`src/rtl/univ_shift_pkg.sv`:
```
// rtl/univ_shift_pkg.sv - shared types and constants for univ_shifter and its command sequencer
package univ_shift_pkg;

  typedef enum logic [1:0] {
    CTRL_HOLD = 2'd0,
    CTRL_SHR  = 2'd1,
    CTRL_SHL  = 2'd2,
    CTRL_LOAD = 2'd3
  } shf_ctrl_e;

  typedef enum logic [1:0] {
    ST_IDLE  = 2'd0,
    ST_LOAD  = 2'd1,
    ST_SHIFT = 2'd2,
    ST_RESP  = 2'd3
  } seq_state_e;

  localparam logic DIR_RIGHT = 1'b0;
  localparam logic DIR_LEFT  = 1'b1;

endpackage

```
`src/rtl/univ_shift_seq.sv`:
```
// rtl/univ_shift_seq.sv - command sequencer: loads univ_shifter, shifts amt times, returns the word
module univ_shift_seq
  import univ_shift_pkg::*;
#(
  parameter int N     = 16,
  parameter int CNT_W = $clog2(N) + 1
) (
  input  logic             clk,
  input  logic             reset,
  input  logic             cmd_valid,
  output logic             cmd_ready,
  input  logic             cmd_dir,
  input  logic [CNT_W-1:0] cmd_amt,
  input  logic [N-1:0]     cmd_data,
  output logic [1:0]       shf_control,
  output logic [N-1:0]     shf_data,
  input  logic [N-1:0]     shf_out,
  output logic             rsp_valid,
  input  logic             rsp_ready,
  output logic [N-1:0]     rsp_data,
  output logic             busy
);

  seq_state_e       r_state;
  logic             r_dir;
  logic [CNT_W-1:0] r_amt;
  logic [CNT_W-1:0] r_cnt;
  logic [N-1:0]     r_data;

  logic             w_cmd_fire;
  logic [CNT_W-1:0] w_amt_clamped;

  assign w_cmd_fire    = cmd_valid & cmd_ready;
  assign w_amt_clamped = (cmd_amt > CNT_W'(N)) ? CNT_W'(N) : cmd_amt;

  always_ff @(posedge clk or negedge reset) begin
    if (!reset) begin
      r_state <= ST_IDLE;
      r_dir   <= DIR_RIGHT;
      r_amt   <= '0;
      r_cnt   <= '0;
      r_data  <= '0;
    end else begin
      case (r_state)
        ST_IDLE: begin
          if (w_cmd_fire) begin
            r_dir   <= cmd_dir;
            r_data  <= cmd_data;
            r_amt   <= w_amt_clamped;
            r_state <= ST_LOAD;
          end
        end
        ST_LOAD: begin
          if (r_amt == '0) begin
            r_state <= ST_RESP;
          end else begin
            r_cnt   <= r_amt;
            r_state <= ST_SHIFT;
          end
        end
        ST_SHIFT: begin
          r_cnt <= r_cnt - CNT_W'(1);
          if (r_cnt == CNT_W'(1)) begin
            r_state <= ST_RESP;
          end
        end
        ST_RESP: begin
          if (rsp_ready) begin
            r_state <= ST_IDLE;
          end
        end
        default: r_state <= ST_IDLE;
      endcase
    end
  end

  // Outputs depend only on state and captured command, never on cmd_* or rsp_ready.
  always_comb begin
    shf_control = CTRL_HOLD;
    rsp_data    = '0;
    case (r_state)
      ST_LOAD:  shf_control = CTRL_LOAD;
      ST_SHIFT: shf_control = (r_dir == DIR_LEFT) ? CTRL_SHL : CTRL_SHR;
      ST_RESP:  rsp_data    = shf_out;
      default:  shf_control = CTRL_HOLD;
    endcase
  end

  assign shf_data  = r_data;
  assign cmd_ready = (r_state == ST_IDLE);
  assign rsp_valid = (r_state == ST_RESP);
  assign busy      = (r_state != ST_IDLE);

endmodule

```
`config.mk`:
```
export PLATFORM = ihp-sg13g2
export DESIGN_NAME = univ_shift_seq
export DESIGN_NICKNAME = d
export VERILOG_FILES = /design/src/rtl/univ_shift_pkg.sv /design/src/rtl/univ_shift_seq.sv
export SDC_FILE = /design/constraint.sdc
export NUM_CORES = 1
export LEC_CHECK = 0
export ABC_CLOCK_PERIOD_IN_PS = 900
export BUFFER_PORTS_ARGS = -buffer_cell sg13g2_buf_2
export CORE_MARGIN = 24
export CORE_UTILIZATION = 49
export CTS_BUF_LIST = sg13g2_buf_8
export DETAILED_ROUTE_END_ITERATION = 12
export HOLD_SLACK_MARGIN = 0.03
export MAX_ROUTING_LAYER = Metal4
export PLACE_DENSITY_LB_ADDON = 0.15
export SLEW_MARGIN = 20
export SYNTH_ARGS = -nofsm -noshare
export SYNTH_HDL_FRONTEND = slang
export SYNTH_SLANG_ARGS = --single-unit
```
`constraint.sdc`:
```
create_clock -name clk -period 0.9 [get_ports clk]
set_input_delay 0.045 -clock clk [delete_from_list [all_inputs] [get_ports clk]]
set_output_delay 0.045 -clock clk [all_outputs]
set_load 0.01 [all_outputs]
```
==> impl_results.md, run 1 <==
- Yosys cell types: 28
- Worst Setup EP: rsp_data[10]
- Later-pin clock latency in the skew report: 0.16 ns
- Synthesized net count: 175
- First-pass GRT wire length: 9928 µm
- CP most frequent cell: buf_2
- Final #Nets: 277
- CTS Hold Bufs: 0
- Clk slew on worst S/H paths: 0.03 ns
- CTS tree: built
- Routed via count: 1,290
- Largest net degree at the start of global routing: 9
- Fin crit share: 96.66%
- Chip height: 122.5 µm
- Crit-path max FO: 7
- Grt ovf: 0
- Share of post-route cells with drive strength above 1: 43.22%
- Average cell area after synthesis: 20.44 µm²
- Cells along the critical path: and2_2 -> buf_2 -> and2_1 -> buf_2
- Largest area contributor in the netlist: dfrbpq_1
- Fmax: 1150 MHz
- Ranking of synthesized cells by area: dfrbpq_1 (52%), mux2_1 (17%), and2_1 (6.0%), buf_8 (3.5%), nor2b_1 (2.3%)
- Worst-path cell with the longest stage delay: dfrbpq_2
- WP data arrival: 0.82 ns
- Final setup vio count: 0
- Yosys reg bits: 29
- DR WL/cell: 27.87 µm
- CP bufs+invs: 2
- Slowest stage delay, CP: 0.23 ns
- Drt via density: 5.466
- CP required: 0.85 ns
- Reg2reg setup slack: 0.06 ns
- Crit Path Class: reg -> out
- Clock Sinks: 29
- Max-cap violations: 0
- Die area: 15,000 µm²
- CTS Buffer Depth: 2
- LEAKAGE: 0.1263 µW
- Initial antenna violation count: 0
- Final design utilization: 70.12%
- Core area: 5343 µm²
- Crit path max-delay family: simple AND/OR/NAND/NOR gates
- Element type at the critical path start: flop
- Sequential fraction of the synthesis area: 52.27%
- Slew headroom: 91.23%
- Top-area cell type share of the netlist area: 52.27%
- Critical path launch point: r_state[0]
- Initial Util: 50.87%
- ANT cells: 0
- RSZ-0062 raised after global routing: true
- Total wire length: 6577 µm
- Hold WC Path Type: in -> reg
- Placer Congestion: 0.7477
- Die width: 122.5 µm
- Clock root cell: buf_8
- Fin. Hold Viols: 0
- Crit Reg-Reg Endpoint: r_state[0]
- Worst slew pin tran: 0.2199 ns
- Final slew viol count: 0
- DRC: 0
- Syn Inst Count: 133
- Detailed placement HPWL: 5538 µm
- Vias in the first global route: 1,375
- Max-fanout violation count: 0
- FF-to-FF Start: r_amt[3]
- H-tree Lvls: 3
- Hold slack final: 0.07605 ns
- Shortest period the worst path allows: 0.8699 ns
- R2R cell count: 3
- Pwr Density: 1683 nW/µm²
- TNS Setup: 0 ns
- Status: completed
- CP Capture Type: primary output
- CP Depth: 4
- Port Buffers: 78
- 1st-iter DRT viols: 43
- Synth warn: 1
- Post-Syn Area: 2718 µm²
- DRT Pass-1 Iters: 4
- Layout area overhead: 37.85%
- Worst VDD drop: 12.67 mV
- Row cnt: 19
- Total CTS buffers: 9
- DRT antenna net count: 0
- GRT Resource Usage Total: 8.367%
- I/O Pins: 79
- Tap cells: 0
- Clock Skews: 0.003838 ns
## cell usage in the layout, fill, tap and decap left out
cell type and n:
xnor2_1 1, buf_8 11, o21ai_1 5, mux2_1 25
dfrbpq_2 2, or4_1 1, nor4_2 1, and4_1 1
nor2_1 4, nor2_2 1, buf_1 13, buf_2 81
nand3b_1 3, nor4_1 3, and2_2 1, nor2b_1 7
a221oi_1 2, xor2_1 1, inv_1 8, and2_1 17
nor3_1 4, buf_4 3, nand3_1 2, mux4_1 1
nand2b_1 3, a22oi_1 2, nand2_2 2, a21oi_1 1
a21o_1 1, nand2_1 2, dfrbpq_1 27
## report_power, final
part | internal (µW) | total, µW | switching (µW)
clock | 742 | 1120 | 383
combinational | 1270 | 2200 | 926
sequential | 2640 | 2980 | 342
total | 4650 | 6300 | 1650
## worst min-delay path by stage
stage                              end  slack, ns  cells after the start         start
after floorplan               r_amt[0]       0.14                      0         reset
after global placement    shf_data[13]       0.24                      2  cmd_data[13]
after detailed placement   shf_data[9]       0.24                      2   cmd_data[9]
after CTS                 shf_data[12]       0.07                      2  cmd_data[12]
after global routing      shf_data[12]       0.07                      2  cmd_data[12]
final                     shf_data[12]       0.08                      2  cmd_data[12]
## through the flow
step,total power [µW],cell area [µm²],cells,setup WS (ns)
after floorplan,4288,2718,133,0.06589
after global placement,5023,3455,223,0.05337
after detailed placement,5099,3455,223,-0.001377
after CTS,6292,3710,235,0.001465
after global routing,6637,3747,236,-0.02954
final,6304,3747,236,0.03006
## final cells by class
type,count,area (µm²)
clock buffer,9,212.3
timing repair buffer,99,919.9
inverter,5,27.22
sequential,29,1424
fill,266,1597
clock inverter,3,16.33
multi-input combinational,91,1147
## layer usage
layer,global-route usage [%],vias to the layer above,routed length [µm]
Metal1,-,688,-
Metal2,15.70,590,3689
Metal3,9.158,12,2847
Metal4,0,0,40
Metal5,-,-,0
## worst register-to-register path, stage delays in order (launching register included)
cell	delay, ns
dfrbpq_1	0.22
or4_1	0.26
nor2_1	0.07
mux4_1	0.17
## flip-flops by register name, indices dropped and copies added (netlist names)
signal    flops
r_dir         1
r_cnt         5
r_state       2
shf_data     16
r_amt         5
## cell families (layout without fill, tap and decap cells)
family                 after synthesis  count (layout)  synth area share [%]
AND/OR/NAND/NOR                     52              52                 18.49
flip-flops                          29              29                 52.27
multiplexers                        26              26                 18.09
buffers and inverters               13             116                 5.741
AO/OA/AOI/OAI                       11              11                 4.336
XOR/XNOR                             2               2                 1.068
## cell usage after synthesis
| cell type | number |
|---|---|
| nor4_1 | 3 |
| buf_8 | 4 |
| a221oi_1 | 2 |
| buf_2 | 3 |
| a21oi_1 | 1 |
| nor2b_1 | 7 |
| nand3_1 | 2 |
| or4_1 | 1 |
| nand2_1 | 3 |
| and2_1 | 18 |
| mux4_1 | 1 |
| nand3b_1 | 3 |
| nor2_2 | 1 |
| nor3_1 | 4 |
| inv_1 | 5 |
| mux2_1 | 25 |
| a21o_1 | 1 |
| xor2_1 | 1 |
| nor2_1 | 4 |
| xnor2_1 | 1 |
| nor4_2 | 1 |
| o21ai_1 | 5 |
| buf_1 | 1 |
| nand2_2 | 1 |
| dfrbpq_1 | 29 |
| and4_1 | 1 |
| nand2b_1 | 3 |
| a22oi_1 | 2 |
## repair_timing
action	CTS	global route
pin swaps	0	2
endpoints found under the hold margin	0	0
setup endpoints to repair	20	30
gates cloned	0	0
setup buffers	0	2
gates resized for setup	6	7
Note: power is estimated with default switching activity, not from simulation.
==> inputs of run 2 (changes only) <==
--- a/config.mk
+++ b/config.mk
@@ -8,8 +8,8 @@
 export ABC_CLOCK_PERIOD_IN_PS = 900
 export BUFFER_PORTS_ARGS = -buffer_cell sg13g2_buf_2
 export CORE_MARGIN = 24
-export CORE_UTILIZATION = 49
-export CTS_BUF_LIST = sg13g2_buf_8
+export CORE_UTILIZATION = 48
+export CTS_BUF_LIST = sg13g2_buf_16
 export DETAILED_ROUTE_END_ITERATION = 12
 export HOLD_SLACK_MARGIN = 0.03
 export MAX_ROUTING_LAYER = Metal4
==> impl_results.md, run 2 (synthesis gave the netlist of run 1 again) <==
- Final setup vio count: 0
- Share of post-route cells with drive strength above 1: 41.56%
- Grt ovf: 0
- Pwr Density: 1801 nW/µm²
- Drt via density: 5.473
- H-tree Lvls: 3
- Element type at the critical path start: flop
- Crit Path Class: reg -> out
- Total CTS buffers: 9
- Final #Nets: 284
- Placer Congestion: 0.7422
- CP required: 0.85 ns
- Routed via count: 1,330
- Placed cells: 227
- WP data arrival: 0.83 ns
- DRC: 0
- Max reg flops: 16
- ANT cells: 0
- 1st-iter DRT viols: 63
- Chip height: 123.3 µm
- Final slew viol count: 0
- DR WL/cell: 27.84 µm
- Shortest period the worst path allows: 0.8724 ns
- Final design utilization: 74.19%
- Die area: 15,190 µm²
- Commonest non-fill, non-tap cell in the layout: buf_2
- Hold WC Path Type: in -> reg
- Initial Util: 50.54%
- Clk slew on worst S/H paths: 0.02 ns
- DRT antenna net count: 0
- Row cnt: 19
- CTS tree: built
- Largest net degree at the start of global routing: 9
- Initial antenna violation count: 0
- Max-cap violations: 0
- Status: completed
- Vias in the first global route: 1,320
- Fin crit share: 96.93%
- Detailed placement HPWL: 5662 µm
- Worst slew pin tran: 0.2043 ns
- Fmax: 1146 MHz
- I/O Pins: 79
- Most frequent cells in the layout: buf_2 (82), dfrbpq_1 (27), mux2_1 (25)
- Fin. Hold Viols: 0
- GR peak layer: Metal2
- DRT Pass-1 Iters: 4
- Slew headroom: 91.85%
- Routing usage on Metal3: 8.425%
- Clock root cell: buf_16
- Clock Skews: 0.002553 ns
- Total wire length: 6766 µm
- Max-fanout violation count: 0
- Non-Filler Instances: 243
- Tap cells: 0
- RSZ-0062 raised after global routing: true
- Metal4 Use GR: 0%
- Fillers: 240
- CTS Buffer Depth: 2
- Later-pin clock latency in the skew report: 0.16 ns
- Metal2 Usage GRT: 16.52%
- Clock Sinks: 29
- Die width: 123.3 µm
- TNS Setup: 0 ns
- CP Capture Type: primary output
- Worst VDD drop: 18.66 mV
- GRT Resource Usage Total: 8.324%
- Crit-path max FO: 7
- Layout area overhead: 46.80%
- Core area: 5378 µm²
- Port Buffers: 78
- First-pass GRT wire length: 9784 µm
- LEAKAGE: 0.1226 µW
==> run 2: worst paths after layout <==
kind | start | to | slack (ns) | cells past startpoint
worst max-delay path | r_state[0] | rsp_data[10] | 0.03 | 4
worst min-delay path | cmd_data[0] | shf_data[0] | 0.08 | 2
worst max register to register | r_state[0] | r_cnt[4] | 0.04 | 4
worst min register to register | shf_data[10] | shf_data[10] | 0.31 | 1
max in group asynchronous | reset | r_state[1] | 0.50 | 2
min in group asynchronous | reset | r_state[0] | 0.13 | 1
==> run 2: metal layers <==
metal,wire (µm),vias to the layer above
Metal5,0,-
Metal4,89,0
Metal3,2821,16
Metal2,3854,608
Metal1,-,706
==> run 2: final cells by class <==
class	instances	area (µm²)	share of cell area, %
clock buffers	9	408.2	10.23
clock inverters	3	16.33	0.4093
inverters	5	27.22	0.6821
multi-input cells	91	1147	28.74
flip-flops and latches	29	1424	35.70
repair buffers	106	967.1	24.24
==> run 2: timing repair <==
item | in CTS | in global routing
setup buffers | 0 | 4
hold buffers | 0 | 0
setup endpoints to repair | 15 | 13
pin swaps | 1 | 1
gates resized for setup | 7 | 3
==> run 2: through the flow <==
step	setup slack [ns]	hold WS [ns]	total power, µW	area (µm²)
after detailed placement	0.06441	0.2403	5161	3495
after floorplan	0.06589	0.1420	4288	2718
after global placement	0.08380	0.2384	5075	3495
after CTS	0.008138	0.07405	7171	3946
after global routing	-0.01834	0.07254	7519	3990
final	0.02765	0.08256	7186	3990
==> run 2: report_power, final <==
| group | internal (µW) | total [µW] | switching (µW) |
|---|---|---|---|
| registers | 2640 | 2950 | 308 |
| logic | 1310 | 2300 | 992 |
| clock network | 1460 | 1930 | 472 |
==> run 2: worst max-delay path, cell delays in order (launching register included) <==
cell and delay [ns]:
dfrbpq_2 0.22, and2_2 0.15, buf_2 0.11, and2_1 0.10, buf_2 0.09
==> inputs of run 3 (changes only) <==
--- a/config.mk
+++ b/config.mk
@@ -7,13 +7,14 @@
 export LEC_CHECK = 0
 export ABC_CLOCK_PERIOD_IN_PS = 900
 export BUFFER_PORTS_ARGS = -buffer_cell sg13g2_buf_2
+export CORE_ASPECT_RATIO = 0.6
 export CORE_MARGIN = 24
-export CORE_UTILIZATION = 48
+export CORE_UTILIZATION = 34
 export CTS_BUF_LIST = sg13g2_buf_16
 export DETAILED_ROUTE_END_ITERATION = 12
 export HOLD_SLACK_MARGIN = 0.03
 export MAX_ROUTING_LAYER = Metal4
-export PLACE_DENSITY_LB_ADDON = 0.15
+export PLACE_DENSITY = 0.62
 export SLEW_MARGIN = 20
 export SYNTH_ARGS = -nofsm -noshare
 export SYNTH_HDL_FRONTEND = slang
==> impl_results.md, run 3 (synthesis gave the netlist of run 1 again) <==
- Status: completed
- Clock root cell: buf_16
- Largest net degree at the start of global routing: 9
- Die area: 19,160 µm²
- Shortest period the worst path allows: 0.8722 ns
- CP required: 0.85 ns
- Row cnt: 17
- Max-cap violations: 0
- Fin area: 4055 µm²
- Fin. Hold Viols: 0
- Most frequent cells in the layout: buf_2 (83), dfrbpq_1 (27), mux2_1 (25)
- ANT cells: 0
- RSZ-0062 raised after global routing: true
- Worst-path cell with the longest stage delay: dfrbpq_2
- Sw Share: 25.10%
- Fmax: 1147 MHz
- DRT antenna net count: 0
- Crit Reg-Reg Endpoint: r_cnt[4]
- Crit-path max FO: 7
- Detailed placement HPWL: 5571 µm
- Die width: 163.4 µm
- Clk slew on worst S/H paths: 0.02 ns
- Internal: 5494 µW
- Grt ovf: 0
- Sequential Area: 1424 µm²
- Worst slew pin tran: 0.2053 ns
- Total wire length: 7076 µm
- Max-fanout violation count: 0
- NetSw: 1841 µW
- Routed via count: 1,294
- CTS Buffer Depth: 2
- CP Capture Type: primary output
- Fin crit share: 96.91%
- 1st-iter DRT viols: 82
- DRT Pass-1 Iters: 4
- Layout area overhead: 49.20%
- Slowest stage delay, CP: 0.19 ns
- DR WL/cell: 29.24 µm
- LEAKAGE: 0.2428 µW
- DR WL Metal3: 2793 µm
- CTS tree: built
- Core area: 7403 µm²
- CP most frequent cell: buf_2
- Initial Util: 36.72%
- Reg power frac: 40.1%
- Final setup vio count: 0
- Commonest non-fill, non-tap cell in the layout: buf_2
- Clock Skews: 0.002813 ns
- WP data arrival: 0.83 ns
- Crit Path Class: reg -> out
- Hold path startpoint: cmd_data[0]
- Post-place instance area: 3489 µm²
- H-tree Lvls: 3
- Metal4 WL: 69 µm
- Wl on Metal2: 4213 µm
- First-pass GRT wire length: 10,160 µm
- Final #Nets: 283
- TNS Setup: 0 ns
- Clock Sinks: 29
- FF-to-FF Start: r_state[0]
- Worst VDD drop: 19.06 mV
- Share of post-route cells with drive strength above 1: 45.04%
- Fillers: 422
- Later-pin clock latency in the skew report: 0.16 ns
- Final slew viol count: 0
- Hold WC Path Type: in -> reg
- Total CTS buffers: 9
- Crit path max-delay family: buffers and inverters
- Power Total: 7336 µW
- Tap cells: 0
- Max reg flops: 16
- Hold path depth: 2
- GRT Resource Usage Total: 6.863%
- CTS Hold Bufs: 0
- Drt via density: 5.347
- DRC: 0
- CP bufs+invs: 4
- Clock power frac: 26.6%
- Slew headroom: 91.81%
- Reg2reg setup slack: 0.04 ns
- Port Buffers: 78
- R2R cell count: 4
- Cells along the critical path: buf_8 -> buf_16 -> nand2b_1 -> buf_2 -> o21ai_1 -> buf_2
- Initial antenna violation count: 0
- Final design utilization: 54.78%
- Chip height: 117.3 µm
- Comb pwr share: 33.3%
- Pwr Density: 1809 nW/µm²
- Hold EP: shf_data[0]
- Placer Congestion: 0.6483
- Area of the multi-input gates: 1168 µm²
- Vias in the first global route: 1,415
- I/O Pins: 79
- Element type at the critical path start: flop
-- run 3: cell type report --
class	count	share of cell area, %
Clock inverter	3	0.4027
Multi-Input combinational cell	91	28.81
Clock buffer	9	10.07
Inverter	5	0.8054
Sequential cell	29	35.12
Timing Repair Buffer	105	24.79
-- run 3: per-stage QoR --
stage          hold WS [ns]  setup WS, ns  std cells
2_1_floorplan        0.1420       0.06589        133
3_3_place_gp         0.2373       0.06399        225
3_5_place_dp         0.2384       0.03699        225
4_1_cts             0.06899     0.0005318        237
5_1_grt             0.06077      -0.04218        242
6_report            0.07820       0.02779        242
-- run 3: worst max path at each step --
stage | start | to | slack, ns | depth (start not counted)
global route | r_state[0] | shf_control[0] | -0.04 | 6
global placement | r_state[0] | r_cnt[4] | 0.06 | 4
CTS | r_state[0] | shf_control[0] | 0.0005 | 6
finish | r_state[0] | shf_control[0] | 0.03 | 6
floorplan | r_state[1] | r_amt[4] | 0.07 | 5
detailed placement | r_state[1] | r_dir | 0.04 | 4
-- run 3: power by group through the flow --
stage,sequential [µW],clock [µW],combinational [µW]
floorplan,2970,0,1320
global placement,2930,0,2230
detailed placement,2930,0,2220
CTS,2930,1970,2280
global route,3000,2030,2680
finish,2940,1950,2440
-- run 3: timing repair --
action	4_1_cts	5_1_grt
resized for setup	6	14
setup buffers	0	5
setup endpoints to repair	15	24
pin swaps	1	5
endpoints found under the hold margin	0	0
-- run 3: routing by layer --
metal   vias to the layer above  track usage [%]  share of wire (%)
Metal1                      703                -                  -
Metal2                      583            12.86                 60
Metal3                        8            7.549                 39
Metal4                        0                0               0.98
Metal5                        -                -                  0
